--- config.mk ---
export PLATFORM = asap7
export DESIGN_NAME = bubble_sort_engine_flat
export DESIGN_NICKNAME = d
export VERILOG_FILES = /design/src/rtl/bubble_sort_if.sv /design/src/rtl/bubble_sort_engine.sv /design/src/flat_wrapper.sv
export SDC_FILE = /design/constraint.sdc
export NUM_CORES = 1
export LEC_CHECK = 0
export BUFFER_PORTS_ARGS = -buffer_cell BUFx4_ASAP7_75t_R
export CAP_MARGIN = 15
export CORE_UTILIZATION = 40
export CORNER = TC
export DETAILED_ROUTE_END_ITERATION = 10
export SLEW_MARGIN = 5
export SYNTH_ARGS = -nofsm -noshare
export SYNTH_HDL_FRONTEND = slang
export SYNTH_SLANG_ARGS = --single-unit
--- constraint.sdc ---
# times in ps, capacitances in fF
create_clock -name clk -period 370 [get_ports clk]
set_input_delay 18.5 -clock clk [delete_from_list [all_inputs] [get_ports clk]]
set_output_delay 18.5 -clock clk [all_outputs]
set_load 5 [all_outputs]
--- src/rtl/bubble_sort_if.sv ---
// bubble_sort_if: control, load and display bundle for bubble_sort_engine; BUBBLE_SORT_STEP_EN adds step pacing
interface bubble_sort_if #(
  parameter int N = 5,
  parameter int W = 7,
  parameter int IDXW = 4
);
  logic tick, start, shuffle, load_we;
  logic [IDXW-1:0] load_idx;
  logic [W-1:0] load_data;
  logic [N*W-1:0] heights;
  logic [IDXW-1:0] cmp_idx;
  logic swapping, busy, done;
  logic [15:0] swap_count;
`ifdef BUBBLE_SORT_STEP_EN
  logic step_mode, step;
  modport master (
    output tick, start, shuffle, load_we, load_idx, load_data, step_mode, step,
    input heights, cmp_idx, swapping, busy, done, swap_count
  );
  modport slave (
    input tick, start, shuffle, load_we, load_idx, load_data, step_mode, step,
    output heights, cmp_idx, swapping, busy, done, swap_count
  );
`else
  modport master (
    output tick, start, shuffle, load_we, load_idx, load_data,
    input heights, cmp_idx, swapping, busy, done, swap_count
  );
  modport slave (
    input tick, start, shuffle, load_we, load_idx, load_data,
    output heights, cmp_idx, swapping, busy, done, swap_count
  );
`endif
endinterface

--- src/rtl/bubble_sort_engine.sv ---
// bubble_sort_engine: paced in-place bubble sort with LFSR shuffle, direct load and early exit.
// Optional macro BUBBLE_SORT_STEP_EN adds step_mode/step pacing alongside tick.
module bubble_sort_engine #(
  parameter int N = 5,
  parameter int W = 7,
  parameter int MAX_H = 63,
  parameter int INIT_STEP = 10,
  parameter logic [15:0] LFSR_SEED = 16'hACE1,
  parameter int IDXW = 4
) (
  input logic clk,
  input logic reset,
  bubble_sort_if.slave bus
);
  localparam int AW = $clog2(N);
  localparam logic [W-1:0] MAXV = W'(MAX_H);
  localparam logic [IDXW-1:0] LASTP = IDXW'(N - 2);
  typedef enum logic [1:0] {IDLE, COMPARE, SWAP, DONE} state_t;
  state_t state_q, state_d;
  logic [W-1:0] heights_q [N];
  logic [W-1:0] heights_d [N];
  logic [15:0] lfsr_q, lfsr_d, sc_q, sc_d;
  logic [AW-1:0] k_q, k_d, ja, jb;
  logic [IDXW-1:0] p_q, p_d, j_q, j_d, last_j;
  logic ps_q, ps_d, ps_eff, adv, go;
  logic swapping_q, busy_q, done_q;
  logic [W-1:0] raw, rnd;
`ifdef BUBBLE_SORT_STEP_EN
  assign go = bus.step_mode ? bus.step : bus.tick;
`else
  assign go = bus.tick;
`endif
  assign ja = j_q[AW-1:0];
  assign jb = ja + 1'b1;
  assign last_j = LASTP - p_q;
  assign raw = lfsr_q[W-1:0];
  assign rnd = (raw > MAXV) ? MAXV : (raw == '0) ? W'(1) : raw;
  assign lfsr_d = {1'b0, lfsr_q[15:1]} ^ (lfsr_q[0] ? 16'hB400 : 16'h0000);
  always_comb begin
    state_d = state_q;
    heights_d = heights_q;
    k_d = k_q;
    p_d = p_q;
    j_d = j_q;
    ps_d = ps_q;
    sc_d = sc_q;
    ps_eff = ps_q;
    adv = 1'b0;
    case (state_q)
      IDLE, DONE: begin
        if (bus.shuffle) begin
          heights_d[k_q] = rnd;
          k_d = (k_q == AW'(N - 1)) ? '0 : k_q + 1'b1;
          state_d = IDLE;
        end else if (bus.load_we) begin
          if (int'(bus.load_idx) < N) heights_d[bus.load_idx[AW-1:0]] = bus.load_data;
          state_d = IDLE;
        end else if (bus.start) begin
          p_d = '0;
          j_d = '0;
          ps_d = 1'b0;
          sc_d = '0;
          state_d = COMPARE;
        end
      end
      COMPARE: begin
        if (go) begin
          if (heights_q[ja] > heights_q[jb]) state_d = SWAP;
          else adv = 1'b1;
        end
      end
      SWAP: begin
        if (go) begin
          heights_d[ja] = heights_q[jb];
          heights_d[jb] = heights_q[ja];
          sc_d = (&sc_q) ? sc_q : sc_q + 1'b1;
          ps_eff = 1'b1;
          adv = 1'b1;
        end
      end
    endcase
    // a pass ends when j reaches N-2-p; a clean pass or the last pass finishes the sort
    if (adv) begin
      if (j_q < last_j) begin
        j_d = j_q + 1'b1;
        ps_d = ps_eff;
        state_d = COMPARE;
      end else if (!ps_eff || p_q == LASTP) begin
        j_d = '0;
        ps_d = ps_eff;
        state_d = DONE;
      end else begin
        p_d = p_q + 1'b1;
        j_d = '0;
        ps_d = 1'b0;
        state_d = COMPARE;
      end
    end
  end
  always_ff @(posedge clk) begin
    if (reset) begin
      state_q <= IDLE;
      lfsr_q <= LFSR_SEED;
      k_q <= '0;
      p_q <= '0;
      j_q <= '0;
      ps_q <= 1'b0;
      sc_q <= '0;
      swapping_q <= 1'b0;
      busy_q <= 1'b0;
      done_q <= 1'b0;
      for (int i = 0; i < N; i++) heights_q[i] <= W'((i + 1) * INIT_STEP);
    end else begin
      state_q <= state_d;
      lfsr_q <= lfsr_d;
      k_q <= k_d;
      p_q <= p_d;
      j_q <= j_d;
      ps_q <= ps_d;
      sc_q <= sc_d;
      swapping_q <= state_d == SWAP;
      busy_q <= state_d == COMPARE || state_d == SWAP;
      done_q <= state_d == DONE;
      heights_q <= heights_d;
    end
  end
  for (genvar g = 0; g < N; g++) begin : g_pack
    assign bus.heights[g*W +: W] = heights_q[g];
  end
  assign bus.cmp_idx = j_q;
  assign bus.swapping = swapping_q;
  assign bus.busy = busy_q;
  assign bus.done = done_q;
  assign bus.swap_count = sc_q;
endmodule

--- src/flat_wrapper.sv ---
// flat-port wrapper written by rule: the top's interface ports become plain ports
module bubble_sort_engine_flat 
#(
  parameter int N = 5,
  parameter int W = 7,
  parameter int MAX_H = 63,
  parameter int INIT_STEP = 10,
  parameter logic [15:0] LFSR_SEED = 16'hACE1,
  parameter int IDXW = 4
)
  (clk, reset, bus_tick, bus_start, bus_shuffle, bus_load_we, bus_load_idx, bus_load_data, bus_heights, bus_cmp_idx, bus_swapping, bus_busy, bus_done, bus_swap_count);
  bubble_sort_if #(.N(N), .W(W), .IDXW(IDXW)) bus_i ();
  input logic clk;
  input logic reset;
  input wire logic [$bits(bus_i.tick)-1:0] bus_tick;
  input wire logic [$bits(bus_i.start)-1:0] bus_start;
  input wire logic [$bits(bus_i.shuffle)-1:0] bus_shuffle;
  input wire logic [$bits(bus_i.load_we)-1:0] bus_load_we;
  input wire logic [$bits(bus_i.load_idx)-1:0] bus_load_idx;
  input wire logic [$bits(bus_i.load_data)-1:0] bus_load_data;
  output wire logic [$bits(bus_i.heights)-1:0] bus_heights;
  output wire logic [$bits(bus_i.cmp_idx)-1:0] bus_cmp_idx;
  output wire logic [$bits(bus_i.swapping)-1:0] bus_swapping;
  output wire logic [$bits(bus_i.busy)-1:0] bus_busy;
  output wire logic [$bits(bus_i.done)-1:0] bus_done;
  output wire logic [$bits(bus_i.swap_count)-1:0] bus_swap_count;
  assign bus_i.tick = bus_tick;
  assign bus_i.start = bus_start;
  assign bus_i.shuffle = bus_shuffle;
  assign bus_i.load_we = bus_load_we;
  assign bus_i.load_idx = bus_load_idx;
  assign bus_i.load_data = bus_load_data;
  assign bus_heights = bus_i.heights;
  assign bus_cmp_idx = bus_i.cmp_idx;
  assign bus_swapping = bus_i.swapping;
  assign bus_busy = bus_i.busy;
  assign bus_done = bus_i.done;
  assign bus_swap_count = bus_i.swap_count;
  bubble_sort_engine #(.N(N), .W(W), .MAX_H(MAX_H), .INIT_STEP(INIT_STEP), .LFSR_SEED(LFSR_SEED), .IDXW(IDXW)) u_core (.clk(clk), .reset(reset), .bus(bus_i));
endmodule
# After elaboration in Yosys (flattened, before gate mapping)
# Index checks and enable logic that the tools add are counted.
word_totals:
  register_bits: 84
  in_bits: 17
  out_inout_bits: 58
op_classes:
  n_addsub: 6
  magnitude_cmp: 12
  n_eq_ne: 17
  n_mux: 68
  n_bitwise: 5
  n_reduce_logical: 18
op_table:
  columns: ["operator", "n"]
  rows:
  - ["$bwmux W35", 4]
  - ["$mux W35", 4]
  - ["$mux W16", 6]
  - ["$demux W7 S3", 4]
  - ["$mux W7", 10]
  - ["$pmux W35 S2", 1]
  - ["$mux W4", 13]
  - ["$bmux W7 S3", 2]
  - ["$pmux W16 S2", 1]
  - ["$add A16 B1 Y16 const B", 1]
  - ["$ge A4 B4 Y1 const B", 4]
  - ["$lt A4 B1 Y1 const B", 4]
  - ["$mux W2", 8]
  - ["$not A3 Y4", 4]
  - ["$reduce_and A16 Y1", 1]
  - ["$xor A15 B16 Y16", 1]
  - ["$mux W1", 12]
  - ["$ne A2 B2 Y1 const B", 5]
  - ["$add A4 B1 Y4 const B", 2]
  - ["$eq A2 B2 Y1 const B", 4]
  - ["$reduce_and A4 Y1", 2]
  - ["$gt A7 B6 Y1 const B", 1]
  - ["$gt A7 B7 Y1", 1]
  - ["$logic_not A7 Y1", 1]
  - ["other kinds (21)", 30]

# Longest topological paths before layout
# Gate-level depths: netlist (run 1).
logic_depth:
  ltp_word: 12
  ltp_mapped: 12

# Worst setup path after synthesis (run 1)
# Ideal clock, no wire load.
synth_path:
  path_kind: "reg-to-reg"
  startpoint: "register u_core.j_q[2] (netlist: u_core.bus.cmp_idx[2])"
  endpoint: "register u_core.j_q[3] (netlist: u_core.bus.cmp_idx[3])"
  setup_time_ps: 6.8
  arrival_ps: 409.3
  path_slack_ps: -46.1
  path_stages_with_launch: 10
  path_buffers: 1
  cell_sequence: "DFFHQNx1 -> BUFx2 -> AND2x2 -> AO222x2 -> AND3x1 -> OR5x1 -> OR3x1 -> OA211x2 -> OR4x1 -> OA211x2"
synth_between:
  elab_chain_len: 11
  word_cells_on_any_way: 22
synth_lines:
  columns: ["element", "line", "text"]
  rows:
  - ["start: declaration", "bubble_sort_engine.sv:24", "logic [IDXW-1:0] p_q, p_d, j_q, j_d, last_j;"]
  - ["start signal: assignment", "bubble_sort_engine.sv:118", "j_q <= j_d;"]
  - ["$add A3 B1 Y3", "bubble_sort_engine.sv:34", "assign jb = ja + 1'b1;"]
  - ["$not A3 Y4 (implied by the code)", "bubble_sort_engine.sv:68", "if (heights_q[ja] > heights_q[jb]) state_d = SWAP;"]
  - ["$bmux W7 S3", "bubble_sort_engine.sv:68", null]
  - ["$mux W7 (implied by the code) (2 in a row)", "bubble_sort_engine.sv:68", null]
  - ["$gt A7 B7 Y1", "bubble_sort_engine.sv:68", null]
  - ["$mux W1", "bubble_sort_engine.sv:68", null]
  - ["$mux W1", "bubble_sort_engine.sv:67", "if (go) begin"]
  - ["$pmux W1 S2", "bubble_sort_engine.sv:49", "case (state_q)"]
  - ["$ne A2 B1 Y1 (no source line) / $reduce_bool A2 Y1 (equally long branches)", null, null]
  - ["$reduce_and A4 Y1 (no source line)", null, null]
# Several ways; a longest one is shown, not always the timed one. The select of a mux whose other input is x is not followed.
# A chain may end at the register's enable or synchronous reset.

# Final worst setup path (run 1)
layout_path:
  startpoint: "register u_core.j_q[1] (netlist: u_core.bus.cmp_idx[1])"
  endpoint: "register u_core.j_q[2] (netlist: u_core.bus.cmp_idx[2])"
# Same word-level chain as after synthesis.

==> key figures, run 1 <==
Critical path
  – Crit path top cell by count: BUFx6f
  – Worst-path fanout max: 6
  – Reg2reg end: u_core.bus.cmp_idx[2]$_SDFFE_PP0P_
  – Reg2reg setup slack: -63 ps
  – WP data required: 437 ps
  – Worst r2r src: u_core.bus.cmp_idx[1]$_SDFFE_PP0P_
  – CP Launch Type: flip-flop
  – R2R cell count: 11
  – Critical path, cell by cell: BUFx6f > BUFx6f > AO21x1 > AO222x2 > AND3x1 > OR5x1 > OR3x1 > OA211x2 > BUFx3 > OA21x2 > OA31x2
  – Kind of critical path: reg -> reg
  – CP arrival: 499 ps
  – Slowest Stage Delay on Critical Path: 72 ps
  – Critical Path End Type: flip-flop
  – Crit-path slowest cell: DFFHQNx1

STA
  – Final min period: 433 ps
  – Setup violations, final: 19
  – Final Cycle Share: 117%
  – RSZ-0062 raised after global routing: yes
  – Worst Skew: 6.44 ps
  – Slew headroom: 51.0%
  – Slew @ Worst Pin: 157 ps
  – Fin Setup TNS: -752 ps
  – Final-report hold violation count: 0
  – Final setup margin: -62.6 ps
  – Fin. max-slew vios: 0
  – Min Hold Slack: 10.9 ps
  – Max Freq: 2310 MHz

GRT
  – GRT Resource Usage Total: 10.6%
  – First-pass GRT wire length: 3620 um
  – Pin count of the biggest net entering global routing: 27
  – Vias in the first global route: 6929
  – Total gr overflow: 0

Logic synthesis
  – Post-synthesis sequential area ratio: 29.1%
  – Adder-Cell Fraction of Synth Area: 0.156%
  – Commonest cells post-synth: INVx1, DFFHQNx1, NAND2x1
  – Largest family of logic cells by synthesized area: compound AO/OA/AOI/OAI gates
  – Xor and xnor area share after synthesis: 1.90%
  – Area contributors post-synth: DFFHQNx1, NAND2x1, OA211x2, AO21x1, INVx1
  – Syn_nets: 723
  – Ys flop type: DFFHQNx1
  – Ys async rst share: 0%
  – Syn_area_per_cell: 0.119 um^2
  – Yosys warning count: 1
  – Synthesized-area fraction occupied by and/or/nand/nor cells: 27.7%
  – Most numerous cell in the Yosys netlist: INVx1
  – Unique masters post-synth: 41
  – Cells after Synth: 706
  – Synth area leader: DFFHQNx1
  – Compound-Gate Fraction of Synth Area: 32.3%
  – Top cell type's share of synthesized area: 29.1%
  – Cell Area, Synth: 84.2 um^2
  – Seq cells post-synth: 84

Routing
  – Antenna Violating Nets Remaining: 0
  – DR vias: 7706
  – M3 routed WL: 1130 um
  – Wire per inst: 2.39 um
  – M4 wire length: 287 um
  – DRC Markers: 0
  – Initial DRC count: 217
  – Top sig layer: M5
  – Post-DR vias/cell: 7.68
  – DRT Wirelength: 2400 um
  – WL M2: 918 um
  – Initial DRT Pass Iterations: 6

Clock tree
  – CTS buffer count: 9
  – Clk slew on worst S/H paths: 32 ps
  – Root Buffer: BUFx4
  – H-tree level count: 3
  – CTS tree: built
  – CTS Buffer Depth: 2
  – # clock sinks: 84
  – Later-pin clock latency in the skew report: 68 ps

Pwr
  – Peak VDD IR: 0.00388 V
  – Power per cell area: 7220 nW/um^2
  – Total Power: 0.777 mW
  – Leakage Power: 120 nW

Worst hold path
  – Min-delay src: reset
  – Hold Path Sink: u_core.lfsr_q[3]$_SDFF_PP0_
  – Hold Path Class: in -> reg
  – Worst Hold Path Cells: 3

Placement
  – Gp weighted congestion: 0.621
  – Pre-CTS setup slack: -59.4 ps
  – IO buf count: 74
  – DPL Wire Length: 1830 um
  – Post-Place Cells: 966
  – Dpl cell area: 102 um^2

Floorplanning
  – Core area: 207 um^2
  – # IOs: 75
  – Die area: 273 um^2
  – Die width: 16.5 um
  – Initial core utilization: 40.7%
  – Row count: 53
  – Chip height: 16.5 um

Cells and area
  – Post-layout util: 52.0%
  – P&R area growth vs syn: 27.8%
  – # diodes: 0
  – Layout fillers: 1106
  – Final Cell Area: 108 um^2
  – Share of cells above drive strength 1: 44.2%
  – Post-Layout Cell Count: 1004
  – Nets@finish: 910

Run
  – Max Cap Violations: 0

Outcome
  – Failing checks: negative setup slack
  – Status: finished with violations
==> cell families after synthesis <==
kind of cell / Yosys count
buffers and inverters: 130
adders and majority gates: 1
and+or+nand+nor: 257
DFF: 84
xor gates and xnor gates: 10
AOI/OAI and AO/OA: 224
==> placed cells by master, fill, tap and decap left out, types with 23 or more instances in the layout <==
cell and instances:
OA21x2 24, AO32x1 25, INVx1 86, AO21x1 49, NAND2x1 80, OR2x2 24, NOR2x1 23, OA211x2 45
DFFHQNx1 83, BUFx3 129, OR3x1 31, AND2x2 32, AND3x1 34, BUFx4 83
==> registers in the layout, summed over array words and instances (netlist names), 2 cells and up <==
| register | count |
|---|---|
| u_core.bus.heights | 35 |
| u_core.k_q | 3 |
| u_core.p_q | 4 |
| u_core.bus.cmp_idx | 4 |
| u_core.state_q | 2 |
| u_core.lfsr_q | 16 |
| u_core.bus.swap_count | 16 |
==> power breakdown <==
group	switching [mW]	internal (mW)	total (mW)	leakage (nW)
Combinational	0.122	0.124	0.246	98.0
Clock	0.113	0.117	0.230	3.44
Sequential	0.0136	0.287	0.300	18.6
==> layout make-up <==
type | count | area (um^2) | area share (%)
Clock buffer | 12 | 2.00 | 1.86
Clock inverter | 4 | 0.904 | 0.840
Inverter | 88 | 3.88 | 3.60
Multi-Input combinational cell | 492 | 52.4 | 48.7
Sequential cell | 84 | 24.5 | 22.8
Tap cell | 106 | 3.09 | 2.87
Timing Repair Buffer | 218 | 20.8 | 19.3
==> worst max-delay path: cells and delay by family (launching register included) <==
kind / cells / cell delay [ps]
AOI/OAI and AO/OA: 5 / 160
buffers and inverters: 3 / 76
DFF: 1 / 72
and+or+nand+nor: 3 / 120
==> worst max path at each step <==
stage                                             startpoint                                 end  slack, ps
after floorplan           u_core.bus.cmp_idx[2]$_SDFFE_PP0P_  u_core.bus.cmp_idx[3]$_SDFFE_PP0P_        -40
after global placement    u_core.bus.cmp_idx[1]$_SDFFE_PP0P_  u_core.bus.cmp_idx[2]$_SDFFE_PP0P_        -55
after detailed placement  u_core.bus.cmp_idx[1]$_SDFFE_PP0P_  u_core.bus.cmp_idx[2]$_SDFFE_PP0P_        -59
after CTS                 u_core.bus.cmp_idx[1]$_SDFFE_PP0P_  u_core.bus.cmp_idx[2]$_SDFFE_PP0P_        -58
after global routing      u_core.bus.cmp_idx[1]$_SDFFE_PP0P_  u_core.bus.cmp_idx[2]$_SDFFE_PP0P_        -68
final                     u_core.bus.cmp_idx[1]$_SDFFE_PP0P_  u_core.bus.cmp_idx[2]$_SDFFE_PP0P_        -63
==> metal layers <==
metal	vias up	GRT usage (%)
M2	4059	25.6
M5	0	2.07
M7	-	0
M4	105	2.92
M3	623	21.0
M1	2919	-
M6	0	0
==> timing repair <==
| action | 4_1_cts | 5_1_grt |
|---|---|---|
| pin swaps | 16 | 9 |
| cloned | 2 | 0 |
| endpoints found under the setup margin | 22 | 26 |
| setup buffers | 14 | 3 |
| resized for setup | 10 | 1 |
| hold endpoints to repair | 5 | 0 |
| hold buffers | 3 | 0 |
Note: power is estimated with default switching activity, not from simulation.
==> run 2: changes to the inputs <==
CORE_UTILIZATION = 64   (was 40)
HOLD_SLACK_MARGIN = 10.0   (was not set)
PLACE_DENSITY = 0.88   (was not set)
clock period = 509 ps   (was 370 ps; I/O delays follow)
==> key figures, run 2 (synthesized netlist as in run 1, its figures left out) <==
Critical path
  – Worst-path fanout max: 14
  – Slowest Stage Delay on Critical Path: 101 ps
  – Crit path top cell by count: OA211x2
  – Top delay family on crit path: simple AND/OR/NAND/NOR gates
  – WP data required: 573 ps
  – Critical Path End Type: flip-flop
  – CP Launch Type: flip-flop
  – Kind of critical path: reg -> reg
  – Crit-path slowest cell: DFFHQNx1
  – CP arrival: 553 ps
  – Critical path buffer and inverter count: 1
  – Reg2reg setup slack: 20 ps
  – Critical path, cell by cell: INVx2 > AND2x2 > AO222x2 > AND3x1 > OR5x1 > OR3x1 > OA211x2 > OR4x1 > OA211x2

Worst hold path
  – Hold Path Class: in -> reg

Clock tree
  – Root Buffer: BUFx4
  – CTS buffer count: 9
  – # resized after CTS: 0
  – CTS Buffer Depth: 2
  – CTS tree: built
  – Clk slew on worst S/H paths: 27 ps
  – # clock sinks: 84
  – Later-pin clock latency in the skew report: 67 ps
  – H-tree level count: 3

STA
  – Final-report hold violation count: 0
  – Max Freq: 2050 MHz
  – Worst Skew: 5.00 ps
  – Setup violations, final: 0
  – Slew @ Worst Pin: 257 ps
  – Final setup margin: 20.1 ps
  – Fin. max-slew vios: 0
  – Final min period: 489 ps
  – Final Cycle Share: 96.0%
  – Slew headroom: 19.7%
  – Fin Setup TNS: 0 ps
  – Min Hold Slack: 18.8 ps
  – RSZ-0062 raised after global routing: no

Placement
  – Pre-CTS setup slack: 34.9 ps
  – DPL Wire Length: 1520 um
  – Dpl cell area: 91.5 um^2
  – Gp weighted congestion: 0.620
  – IO buf count: 74

Pwr
  – Clock Power Share: 24.4%
  – Gate power share: 29.5%
  – Psw: 0.159 mW
  – Internal: 0.321 mW
  – Leakage Power: 92.1 nW
  – Switch share: 33.2%
  – Peak VDD IR: 0.00213 V
  – Flop pwr share: 46.1%
  – Power per cell area: 5150 nW/um^2

Cells and area
  – Nets@finish: 777
  – Largest register FFs: 35
  – Commonest cells after routing, fill and taps aside: INVx1, DFFHQNx1, BUFx4
  – Final Cell Area: 93.2 um^2
  – Share of cells above drive strength 1: 33.9%
  – Commonest non-fill, non-tap cell in the layout: INVx1
  – # diodes: 0
  – P&R area growth vs syn: 10.6%

Floorplanning
  – Die width: 13.5 um
  – Chip height: 13.5 um
  – Row count: 42
  – # IOs: 75
  – Core area: 129 um^2
  – Initial core utilization: 65.2%
  – Die area: 181 um^2

GRT
  – Total gr overflow: 0
  – GRT Resource Usage Total: 13.8%
  – First-pass GRT wire length: 3190 um
  – Pin count of the biggest net entering global routing: 37
  – Vias in the first global route: 6509

Run
  – Max Cap Violations: 0

Routing
  – DRT Wirelength: 2040 um
  – Initial DRT Pass Iterations: 4
  – DR vias: 7122
  – DRC Markers: 0
  – Initial DRC count: 240
  – Antenna Violating Nets Remaining: 0
  – Wire per inst: 2.40 um
  – Post-DR vias/cell: 8.40

Outcome
  – Status: completed
-- run 2: changes by cell type in the layout (fill, tap and decap cells not counted), moves of 2 or more --
cell,delta
BUFx3,-121
BUFx6f,-11
BUFx24,-2
INVx3,+2
INVx6,-2
-- run 2: worst reg2reg max path, stage by stage (launching register included) --
cell	delay [ps]
DFFHQNx1	101
INVx2	51
AND2x2	44
AO222x2	45
AND3x1	27
OR5x1	52
OR3x1	44
OA211x2	51
OR4x1	36
OA211x2	35
-- run 2: what timing repair did --
item                      4_1_cts  5_1_grt
hold endpoints to repair       10        0
setup buffers                   0        0
hold buffers                    2        0
-- run 2: layer usage --
layer | vias to the layer above | global-route usage [%] | share of wire [%] | routed length (um)
M4 | 88 | 4.68 | 17 | 346
M2 | 3700 | 31.8 | 33 | 667
M5 | 0 | 3.97 | 3.4 | 69
M7 | - | 0 | 0 | 0
M1 | 2652 | - | - | -
M3 | 682 | 26.8 | 47 | 952
M6 | 0 | 0 | 0 | 0
-- run 2: power by group through the flow --
stage	Clock, mW	Sequential, mW	Combinational (mW)
after CTS	0.118	0.221	0.140
after floorplan	0	0.225	0.116
final	0.117	0.221	0.142
after global placement	0	0.229	0.138
after detailed placement	0	0.229	0.139
after global routing	0.124	0.222	0.146
-- run 2: path summary, 6_finish.rpt --
path                                       from                            endpoint  cells after the start
min reg2reg        u_core.lfsr_q[12]$_SDFF_PP0_        u_core.lfsr_q[11]$_SDFF_PP1_                      1
min                                    bus_tick            u_core.ps_q$_SDFFE_PP0P_                      4
max reg2reg  u_core.bus.cmp_idx[0]$_SDFFE_PP0P_  u_core.bus.cmp_idx[3]$_SDFFE_PP0P_                      9
max          u_core.bus.cmp_idx[0]$_SDFFE_PP0P_  u_core.bus.cmp_idx[3]$_SDFFE_PP0P_                      9
-- run 2: area by class of cell --
class	instances	area (um^2)
Clock buffer	12	1.31
Clock inverter	3	0.248
Sequential cell	84	24.5
Timing Repair Buffer	85	8.54
Fill cell	625	36.0
Inverter	88	3.88
Multi-Input combinational cell	492	52.3
Tap cell	84	2.45
-- run 2: stage by stage --
stage          power, mW  std cells  utilization, %
2_1_floorplan      0.341        706               -
3_3_place_gp       0.366        831            70.8
3_5_place_dp       0.368        831            70.8
4_1_cts            0.478        848            72.1
5_1_grt            0.492        848            72.1
6_report           0.480        848            72.1
